==> src/rtl/mem_ctrl_if.sv <==
// Request/response handshake bundle for the two client ports (A fetch, B data) of mem_ctrl.
interface mem_ctrl_if #(
   parameter int unsigned AW = 15,
   parameter int unsigned DW = 16
);
   logic          a_req_valid;
   logic          a_req_ready;
   logic [AW-1:0] a_req_addr;
   logic          a_rsp_valid;
   logic          a_rsp_ready;
   logic [DW-1:0] a_rsp_data;

   logic          b_req_valid;
   logic          b_req_ready;
   logic          b_req_we;
   logic [AW-1:0] b_req_addr;
   logic [DW-1:0] b_req_wdata;
   logic          b_rsp_valid;
   logic          b_rsp_ready;
   logic [DW-1:0] b_rsp_data;

   modport slave (
      input  a_req_valid, a_req_addr, a_rsp_ready,
      input  b_req_valid, b_req_we, b_req_addr, b_req_wdata, b_rsp_ready,
      output a_req_ready, a_rsp_valid, a_rsp_data,
      output b_req_ready, b_rsp_valid, b_rsp_data
   );

   modport master (
      output a_req_valid, a_req_addr, a_rsp_ready,
      output b_req_valid, b_req_we, b_req_addr, b_req_wdata, b_rsp_ready,
      input  a_req_ready, a_rsp_valid, a_rsp_data,
      input  b_req_ready, b_rsp_valid, b_rsp_data
   );
endinterface

==> src/rtl/mem_ctrl.sv <==
// Two-port arbiter in front of a 1-cycle-latency synchronous RAM, one read outstanding.
// Define MEM_CTRL_RR_ARB_EN for round-robin arbitration; default is fixed B-over-A priority.
module mem_ctrl #(
   parameter int unsigned AW = 15,
   parameter int unsigned DW = 16
) (
   input  logic          clk,
   input  logic          rst,
   mem_ctrl_if.slave     bus,
   output logic [AW-1:0] mem_addr,
   output logic [DW-1:0] mem_di,
   output logic          mem_we,
   output logic          mem_re,
   input  logic [DW-1:0] mem_do
);
   typedef enum logic {StIdle, StPend} state_t;

   state_t state_q, state_d;
   logic   owner_q, owner_d;  // 0: A, 1: B
   logic   owner_rdy, slot_free, a_elig, b_elig, grant_a, grant_b, b_read;

`ifdef MEM_CTRL_RR_ARB_EN
   logic rr_q, rr_d;  // 1: B was granted most recently

   always_ff @(posedge clk) begin
      rr_q <= rr_d;
   end
`endif

   always_ff @(posedge clk) begin
      state_q <= state_d;
      owner_q <= owner_d;
   end

   always_comb begin
      owner_rdy = owner_q ? bus.b_rsp_ready : bus.a_rsp_ready;
      slot_free = (state_q == StIdle) || owner_rdy;
      b_elig    = bus.b_req_valid && (bus.b_req_we || slot_free);
      a_elig    = bus.a_req_valid && slot_free;
`ifdef MEM_CTRL_RR_ARB_EN
      grant_b   = !rst && b_elig && (!a_elig || !rr_q);
      rr_d      = rr_q;
      if (rst) begin
         rr_d = 1'b0;
      end else if (grant_b) begin
         rr_d = 1'b1;
      end else if (a_elig) begin
         rr_d = 1'b0;
      end
`else
      grant_b   = !rst && b_elig;
`endif
      grant_a   = !rst && a_elig && !grant_b;
      b_read    = grant_b && !bus.b_req_we;
   end

   always_comb begin
      bus.a_req_ready = grant_a;
      bus.b_req_ready = grant_b;
      mem_we          = 1'b0;
      mem_re          = 1'b0;
      mem_addr        = '0;
      mem_di          = '0;
      if (grant_b) begin
         mem_we   = bus.b_req_we;
         mem_re   = !bus.b_req_we;
         mem_addr = bus.b_req_addr;
         mem_di   = bus.b_req_wdata;
      end else if (grant_a) begin
         mem_re   = 1'b1;
         mem_addr = bus.a_req_addr;
      end
   end

   always_comb begin
      state_d = state_q;
      owner_d = owner_q;
      if (rst) begin
         state_d = StIdle;
         owner_d = 1'b0;
      end else if (grant_a || b_read) begin
         state_d = StPend;
         owner_d = b_read;
      end else if (state_q == StPend && owner_rdy) begin
         state_d = StIdle;
      end
   end

   // Read data comes straight from the RAM read register, which only moves on mem_re.
   assign bus.a_rsp_valid = (state_q == StPend) && !owner_q;
   assign bus.b_rsp_valid = (state_q == StPend) && owner_q;
   assign bus.a_rsp_data  = mem_do;
   assign bus.b_rsp_data  = mem_do;
endmodule

==> src/flat_wrapper.sv <==
// flat-port wrapper written by rule: the top's interface ports become plain ports
module mem_ctrl_flat 
#(
   parameter int unsigned AW = 15,
   parameter int unsigned DW = 16
)
  (clk, rst, mem_addr, mem_di, mem_we, mem_re, mem_do, bus_a_req_valid, bus_a_req_addr, bus_a_rsp_ready, bus_b_req_valid, bus_b_req_we, bus_b_req_addr, bus_b_req_wdata, bus_b_rsp_ready, bus_a_req_ready, bus_a_rsp_valid, bus_a_rsp_data, bus_b_req_ready, bus_b_rsp_valid, bus_b_rsp_data);
  mem_ctrl_if #(.AW(AW), .DW(DW)) bus_i ();
  input  logic clk;
  input  logic rst;
  output logic [AW-1:0] mem_addr;
  output logic [DW-1:0] mem_di;
  output logic mem_we;
  output logic mem_re;
  input  logic [DW-1:0] mem_do;
  input wire logic [$bits(bus_i.a_req_valid)-1:0] bus_a_req_valid;
  input wire logic [$bits(bus_i.a_req_addr)-1:0] bus_a_req_addr;
  input wire logic [$bits(bus_i.a_rsp_ready)-1:0] bus_a_rsp_ready;
  input wire logic [$bits(bus_i.b_req_valid)-1:0] bus_b_req_valid;
  input wire logic [$bits(bus_i.b_req_we)-1:0] bus_b_req_we;
  input wire logic [$bits(bus_i.b_req_addr)-1:0] bus_b_req_addr;
  input wire logic [$bits(bus_i.b_req_wdata)-1:0] bus_b_req_wdata;
  input wire logic [$bits(bus_i.b_rsp_ready)-1:0] bus_b_rsp_ready;
  output wire logic [$bits(bus_i.a_req_ready)-1:0] bus_a_req_ready;
  output wire logic [$bits(bus_i.a_rsp_valid)-1:0] bus_a_rsp_valid;
  output wire logic [$bits(bus_i.a_rsp_data)-1:0] bus_a_rsp_data;
  output wire logic [$bits(bus_i.b_req_ready)-1:0] bus_b_req_ready;
  output wire logic [$bits(bus_i.b_rsp_valid)-1:0] bus_b_rsp_valid;
  output wire logic [$bits(bus_i.b_rsp_data)-1:0] bus_b_rsp_data;
  assign bus_i.a_req_valid = bus_a_req_valid;
  assign bus_i.a_req_addr = bus_a_req_addr;
  assign bus_i.a_rsp_ready = bus_a_rsp_ready;
  assign bus_i.b_req_valid = bus_b_req_valid;
  assign bus_i.b_req_we = bus_b_req_we;
  assign bus_i.b_req_addr = bus_b_req_addr;
  assign bus_i.b_req_wdata = bus_b_req_wdata;
  assign bus_i.b_rsp_ready = bus_b_rsp_ready;
  assign bus_a_req_ready = bus_i.a_req_ready;
  assign bus_a_rsp_valid = bus_i.a_rsp_valid;
  assign bus_a_rsp_data = bus_i.a_rsp_data;
  assign bus_b_req_ready = bus_i.b_req_ready;
  assign bus_b_rsp_valid = bus_i.b_rsp_valid;
  assign bus_b_rsp_data = bus_i.b_rsp_data;
  mem_ctrl #(.AW(AW), .DW(DW)) u_core (.clk(clk), .rst(rst), .bus(bus_i), .mem_addr(mem_addr), .mem_di(mem_di), .mem_we(mem_we), .mem_re(mem_re), .mem_do(mem_do));
endmodule
==> config.mk <==
export PLATFORM = asap7
export DESIGN_NAME = mem_ctrl_flat
export DESIGN_NICKNAME = d
export VERILOG_FILES = /design/src/rtl/mem_ctrl_if.sv /design/src/rtl/mem_ctrl.sv /design/src/flat_wrapper.sv
export SDC_FILE = /design/constraint.sdc
export NUM_CORES = 1
export LEC_CHECK = 0
export BUFFER_PORTS_ARGS = -buffer_cell BUFx4_ASAP7_75t_R
export CORE_ASPECT_RATIO = 0.8
export CORE_MARGIN = 0.75
export CORE_UTILIZATION = 31
export CORNER = WC
export CTS_BUF_LIST = BUFx8_ASAP7_75t_R
export DETAILED_ROUTE_END_ITERATION = 8
export GPL_TIMING_DRIVEN = 0
export PLACE_DENSITY = 0.83
export SLEW_MARGIN = 20
export SYNTH_ARGS = -nofsm -noshare
export SYNTH_HDL_FRONTEND = slang
export SYNTH_SLANG_ARGS = --single-unit
==> constraint.sdc <==
# times in ps, capacitances in fF
create_clock -name clk -period 400 [get_ports clk]
set_clock_uncertainty 20 [all_clocks]
set_input_delay 0 -clock clk [delete_from_list [all_inputs] [get_ports clk]]
set_output_delay 0 -clock clk [all_outputs]
set_load 5 [all_outputs]
After elaboration in Yosys (flattened, before gate mapping)
Index checks and enable logic that the tools add are counted.

cells by class
  mux-type cells = 9
  reductions and logical operators = 17
  bitwise operators = 1

operators with widths
  operator            count
  two-way mux 15 bit  2
  two-way mux 16 bit  1
  logical AND 1 bit   9
  two-way mux 1 bit   6
  zero test 1 bit     4
  logical OR 1 bit    3
  nonzero test 2 bit  1
  NOT 1 bit           1

word-level totals
  register bits after elaboration = 2
  output and inout port bits = 69
  input bits = 69
  logic and storage cells = 29

Longest topological paths before layout
Gate-level depths: netlist of run 1.

  depth after elaboration = 9
  mapped depth = 6
  gate-level depth less buffers = 4

Least setup slack after synthesis of run 1
No wires, ideal clock.

  kind = flip-flop to output port
  from = register u_core.owner_q
  to = output mem_addr[10]
  setup slack = 57.8 ps
  arrival time = 322.2 ps
  buffers on the path = 2
  data required time = 380.0 ps
  stages on the path, launching flop included = 7
  cells stage by stage = DFFHQNx1 AND2x4 AO211x2 BUFx6f BUFx12f AO32x1 AND2x4

on the way
  longest elaborated chain between the ends = 9
  elaborated cells on any way between the ends = 11
  classes of those cells = mux (3); reduce/logical (8)

ends and longest elaborated chain
  element                   line                RTL
  start: declaration        mem_ctrl.sv:19      logic owner_q, owner_d;
  start signal: assignment  mem_ctrl.sv:32      owner_q <= owner_d;
  two-way mux 1 bit *       mem_ctrl.sv:36      owner_rdy = owner_q ? bus.b_rsp_ready : bus.a_rsp_ready;
  logical OR 1 bit *        mem_ctrl.sv:37      slot_free = (state_q == StIdle) || owner_rdy;
  logical OR 1 bit          mem_ctrl.sv:38      b_elig = bus.b_req_valid && (bus.b_req_we || slot_free);
  logical AND 1 bit         mem_ctrl.sv:38
  logical AND 1 bit         mem_ctrl.sv:51      grant_b = !rst && b_elig;
  zero test 1 bit           mem_ctrl.sv:53      grant_a = !rst && a_elig && !grant_b;
  logical AND 1 bit         mem_ctrl.sv:53
  two-way mux 15 bit        mem_ctrl.sv:69      end else if (grant_a) begin
  two-way mux 15 bit *      mem_ctrl.sv:64      if (grant_b) begin
  end: declaration          flat_wrapper.sv:11  output logic [AW-1:0] mem_addr;

Every way passes the cells marked *; elsewhere a longest branch is shown, timed or not.

Final worst setup path of run 1
  from = register u_core.owner_q
  to = output mem_addr[11]

Same word-level chain as after synthesis.

==> results of run 1 <==
==> stage by stage <==
stage / util (%) / hold slack [ps]
final: 85.4 / 5.34
after global routing: 85.4 / 6.58
after CTS: 84.7 / 1.43
after detailed placement: 71.9 / 8.98
after global placement: 71.9 / 8.37
after floorplan: - / -25.0
==> cells in the final DEF, fill, tap and decap left out, drive strengths merged <==
master / n
AOI21: 1
AND2: 35
AO32: 15
AO211: 1
OR2: 1
OA211: 1
NAND2: 1
BUF: 177
DFFHQN: 2
OA21: 4
AND3: 2
AO21: 1
NOR2: 3
INV: 4
==> synthesized netlist by cell type, drive strengths merged <==
cell type	instances	area share, %
NAND2	1	0.81
AOI21	1	1.1
NOR2	3	2.4
AO32	15	16
INV	4	1.7
DFFHQN	2	5.4
AO211	1	2.2
AND2	35	33
AO21	1	0.81
BUF	38	29
OA21	4	3.8
AND3	2	1.6
OR2	1	1.1
OA211	1	1.1
==> tightest hold or removal path: stages <==
cell    delay (ps)
BUFx4           37
OA21x2          27
OA21x2          36
==> layer usage <==
layer | wire, microns | global-route usage, %
M2 | 134 | 19.0
M3 | 222 | 21.6
M4 | 48 | 3.90
M5 | 78 | 8.55
M6 | 0 | 0
M7 | 0 | 0
==> sequential cells by signal, indices dropped and copies added (netlist names) <==
name and count:
u_core.state_q 1, u_core.owner_q 1
==> final cells by class <==
cell class,instances,area [sq um],area share (%)
flip-flops and latches,2,0.583,2.02
multi-input cells,65,7.87,27.3
repair buffers,136,15.3,53.0
clock buffers,3,0.525,1.82
plain buffers,38,3.30,11.4
well taps,38,1.11,3.84
inverters,4,0.190,0.657
==> timing repair <==
action	CTS	global route
endpoints found under the setup margin	34	34
gates cloned	2	0
hold endpoints to repair	2	0
setup buffers	7	2
gates resized for setup	86	2
hold buffers	4	0
pin swaps	15	3
==> power by group through the flow <==
stage	clock [mW]	combinational [mW]	sequential, mW
finish	0.0228	0.0712	0.00568
global placement	0	0.0607	0.00585
global route	0.0236	0.0734	0.00573
CTS	0.0229	0.0706	0.00573
floorplan	0	0.0341	0.00579
detailed placement	0	0.0609	0.00585
==> cell families (layout without fill, tap and decap cells) <==
family          after synthesis  count (layout)
compound gates               23              23
buf+inv                      42             181
flops                         2               2
simple gates                 42              42
==> worst paths after layout <==
kind                                       from        endpoint  slack, ps  cells past startpoint
worst max-delay path             u_core.owner_q    mem_addr[11]        -26                      7
worst min-delay path            bus_b_req_valid  u_core.owner_q          5                      3
worst max register to register   u_core.owner_q  u_core.state_q         22                      7
worst min register to register   u_core.owner_q  u_core.owner_q        135                      3
==> impl_metrics.json, run 1 <==
{
  "start_util_pct": 32.1,
  "critPathKind": "reg2out",
  "rsz0062_at_grt": "yes",
  "failed_checks": "setup timing",
  "first_global_vias": 1719,
  "htreeDepth": 1,
  "final_cells": 286,
  "max_freq_mhz": 2340,
  "dp_cells": 268,
  "grt_max_degree": 11,
  "cp_cell_sequence": "AND2x4 -> AO211x2 -> BUFx6f -> BUFx6f -> AO32x1 -> AND2x4 -> BUFx6f",
  "p_switching_mw": 0.0333,
  "switching_share_pct": 33.4,
  "grt_usage_pct": 10.7,
  "end_kind": "output pin",
  "setup_slack_ps": -26.5,
  "num_antenna_cells": 0,
  "drcViolationCount": 0,
  "internal_power_mw": 0.0659,
  "cp.buffers_inverters": 3,
  "cts_sinks": 2,
  "ant_nets": 0,
  "synth_compound_area_share_pct": 25.0,
  "syn-num-nets": 178,
  "dieHeight_microns": 6.79,
  "synth_comb_area_leader": "simple AND/OR/NAND/NOR gates",
  "maxCapViolCount": 0,
  "die_x_microns": 8.11,
  "place_area_sq_um": 24.3,
  "setup_viol_count_final": 30,
  "finalPower_mw": 0.0997,
  "yosysSeqAreaShare_pct": 5.38,
  "finalSetupTns_ps": -406,
  "slew_violations": 0,
  "synth_warnings": 1,
  "initialDrtViolationCount": 14,
  "synth_xor_area_share_pct": 0,
  "worst_setup_path_start_kind": "flop",
  "drt-total-wl_microns": 484,
  "fillCellCount": 129,
  "syn_area_sq_um": 10.8,
  "cpMostUsedCell": "BUFx6f",
  "gp_congestion": 0.541,
  "arrival_ps": 406,
  "route.detailed.wl_per_inst_microns": 1.69,
  "synth_cell_types": 18,
  "critPathSlowestCell": "DFFHQNx1",
  "die_area_sq_um": 55.0,
  "syn_area_per_cell_sq_um": 0.0994,
  "clkPwrFrac_pct": 22.9,
  "grt_pass1_wl_microns": 746,
  "post-route-period-util_pct": 107,
  "vias_per_cell": 5.61,
  "tightest_slew_ps": 80.0,
  "p_comb_share_pct": 71.4,
  "drt_pre_antenna_iters": 3,
  "cts_tree": "built",
  "grt_overflow": 0,
  "crit_required_ps": 380,
  "clk_pin_slew_ps": 12,
  "dp_hpwl_microns": 381,
  "relSlewSlack_pct": 75.0,
  "clkLatencyLatePin_ps": 56,
  "slowest_delay_ps": 97,
  "synthAdderAreaFrac_pct": 0,
  "hold_path.class": "in2reg",
  "power.density_nw_per_um2": 3460,
  "io_pins": 138,
  "design_area_sq_um": 28.9,
  "pre_cts_ws_ps": 5.80,
  "ir_drop_mv": 1.08,
  "fin_crit_ps": 426,
  "core_sq_um": 33.8,
  "hold_violations": 0,
  "cts_root_buf": "BUFx8",
  "ctsLongestPathBuffers": 2,
  "synthCells": 109,
  "rows": 19,
  "status": "finished, violations left",
  "finalNetCount": 319,
  "area_growth_syn_to_layout_pct": 166,
  "vias": 1604,
  "port_buffers": 121,
  "cts_buffers": 3,
  "critical_path.top_delay_family": "flip-flops",
  "synth-simple-area-share_pct": 38.5,
  "seqPwrFrac_pct": 5.7,
  "ys_ff_latch": 2,
  "drive_gt1_share_pct": 88.7,
  "critPathMaxFanout": 6,
  "p_leak_nw": 561
}
Note: power is estimated with default switching activity, not from simulation.
==> run 2: changes to the inputs <==
GPL_TIMING_DRIVEN = 1   (was 0)
SETUP_SLACK_MARGIN = 2.0   (was unset)
==> run 2 against run 1 <==
The run still ends with setup timing unresolved. Sequential share of layout area is 0.56 points higher. Non-clock buffer count is 57 lower. Highest routed layer unchanged. Via count is 12% lower. Routed wire length is 9.1% lower. Critical path depth is 1 lower. First-iteration DRC count grew to 2.6 times the previous value. Maximum frequency is 3.3% higher. Utilization is 19 points lower. Register-to-register slack worse by 11 ps. Design area is 22% lower. Critical endpoint is now mem_addr[9]. Combinational power is 17% lower. Largest cell class unchanged. Sequential cell count stayed put.
==> impl_metrics.json, run 2 (synthesis results as in run 1) <==
{
  "grt_overflow": 0,
  "hold_violations": 0,
  "finalPower_mw": 0.0873,
  "seq_area_sq_um": 0.583,
  "max_freq_mhz": 2420,
  "clk_pin_slew_ps": 12,
  "ir_drop_mv": 1.01,
  "hold_path.class": "in2reg",
  "cts_tree": "built",
  "start_util_pct": 32.1,
  "fillCellCount": 182,
  "ant_nets": 0,
  "drt-m2-wl_microns": 126,
  "largestRegisters": "u_core.owner_q: 1 flops, u_core.state_q: 1 flops",
  "pre_cts_ws_ps": 15.7,
  "final_core_util_pct": 66.8,
  "drcViolationCount": 0,
  "core_sq_um": 33.8,
  "initialDrtViolationCount": 36,
  "fin_crit_ps": 413,
  "vias_per_cell": 6.16,
  "critPathMaxFanout": 7,
  "cts_buffers": 3,
  "multi_input_comb_area_sq_um": 7.45,
  "post-route-period-util_pct": 103,
  "arrival_ps": 393,
  "setup_slack_ps": -12.8,
  "vias": 1417,
  "dieHeight_microns": 6.79,
  "critPathKind": "reg2out",
  "rsz0062_at_grt": "yes",
  "slew_violations": 0,
  "p_leak_nw": 436,
  "final_cell_mix": "BUFx4 (59), BUFx6f (32), BUFx2 (23)",
  "area_growth_syn_to_layout_pct": 108,
  "power.density_nw_per_um2": 3870,
  "wl_m3_microns": 206,
  "failed_checks": "setup timing",
  "setup_viol_count_final": 21,
  "final_common_cell": "BUFx4",
  "grt_usage_pct": 9.21,
  "cts_root_buf": "BUFx8",
  "port_buffers": 89,
  "rows": 19,
  "grt_max_degree": 19,
  "htreeDepth": 1,
  "ctsLongestPathBuffers": 2,
  "whs_ps": 1.91,
  "tightest_slew_ps": 167,
  "first_global_vias": 1457,
  "status": "finished, violations left",
  "end_kind": "output pin",
  "drt-total-wl_microns": 440,
  "dp_hpwl_microns": 279,
  "maxCapViolCount": 0,
  "io_pins": 138,
  "drive_gt1_share_pct": 85.4,
  "worst_setup_path_start_kind": "flop",
  "finalNetCount": 263,
  "die_x_microns": 8.11,
  "grt_pass1_wl_microns": 627,
  "cts_sinks": 2,
  "relSlewSlack_pct": 47.8,
  "drt_pre_antenna_iters": 3,
  "gp_congestion": 0.548,
  "crit_required_ps": 380,
  "num_antenna_cells": 0,
  "die_area_sq_um": 55.0,
  "clkLatencyLatePin_ps": 56,
  "wl_m4_microns": 43,
  "route.detailed.wl_per_inst_microns": 1.91
}
-- run 2: cell count changes in the layout (fill, tap and decap cells not counted), moves of 2 or more --
cell and change:
BUFx6f -7, AND2x4 -9, BUFx12f -2, BUFx4 -28, BUFx2 -20, AND2x2 +9
-- run 2: cell type report --
cell class | instances | share of cell area, %
multi-input cells | 66 | 33.0
inverters | 4 | 0.840
clock buffers | 3 | 2.33
flip-flops and latches | 2 | 2.58
repair buffers | 117 | 56.3
well taps | 38 | 4.91
-- run 2: timing repair --
item | in CTS | in global routing
pin swaps | 23 | 13
endpoints found under the hold margin | 34 | 0
gates resized for setup | 49 | 25
cloned | 2 | 0
hold buffers | 21 | 0
setup endpoints to repair | 33 | 34
setup buffers | 4 | 1
-- run 2: metal layers --
metal	part of all wire, %	up-vias	global-route usage [%]
M7	0	-	0
M6	0	0	0.116
M5	15	0	7.52
M4	9.8	111	3.60
M3	47	162	17.9
M2	29	634	16.7
M1	-	510	-
-- run 2: power by group --
part | total [mW] | internal, mW | leakage (nW) | switching, mW
logic | 0.0588 | 0.0307 | 421 | 0.0277
registers | 0.00565 | 0.00515 | 5.66 | 0.000487
clock network | 0.0228 | 0.0197 | 9.90 | 0.00308
-- run 2: worst max-delay path, cell delays in order, from the launching register on --
cell	delay (ps)
DFFHQNx1	94
AND2x4	41
AO211x2	53
BUFx6f	38
AO32x1	47
AND2x4	31
BUFx6f	28
-- run 2: final timing paths --
kind / start / end / slack, ps / cells after the start
hold / removal: bus_b_req_valid / u_core.owner_q / 2 / 3
setup / recovery: u_core.owner_q / mem_addr[9] / -13 / 6
hold reg to reg: u_core.owner_q / u_core.owner_q / 135 / 3
setup reg to reg: u_core.owner_q / u_core.state_q / 11 / 7
-- run 2: through the flow --
stage,area (sq um),setup TNS [ps],cells
6_report,22.6,-161,230
5_1_grt,22.6,-442,230
4_1_cts,21.6,-132,229
3_5_place_dp,18.0,0,199
3_3_place_gp,18.0,0,199
2_1_floorplan,10.8,0,109
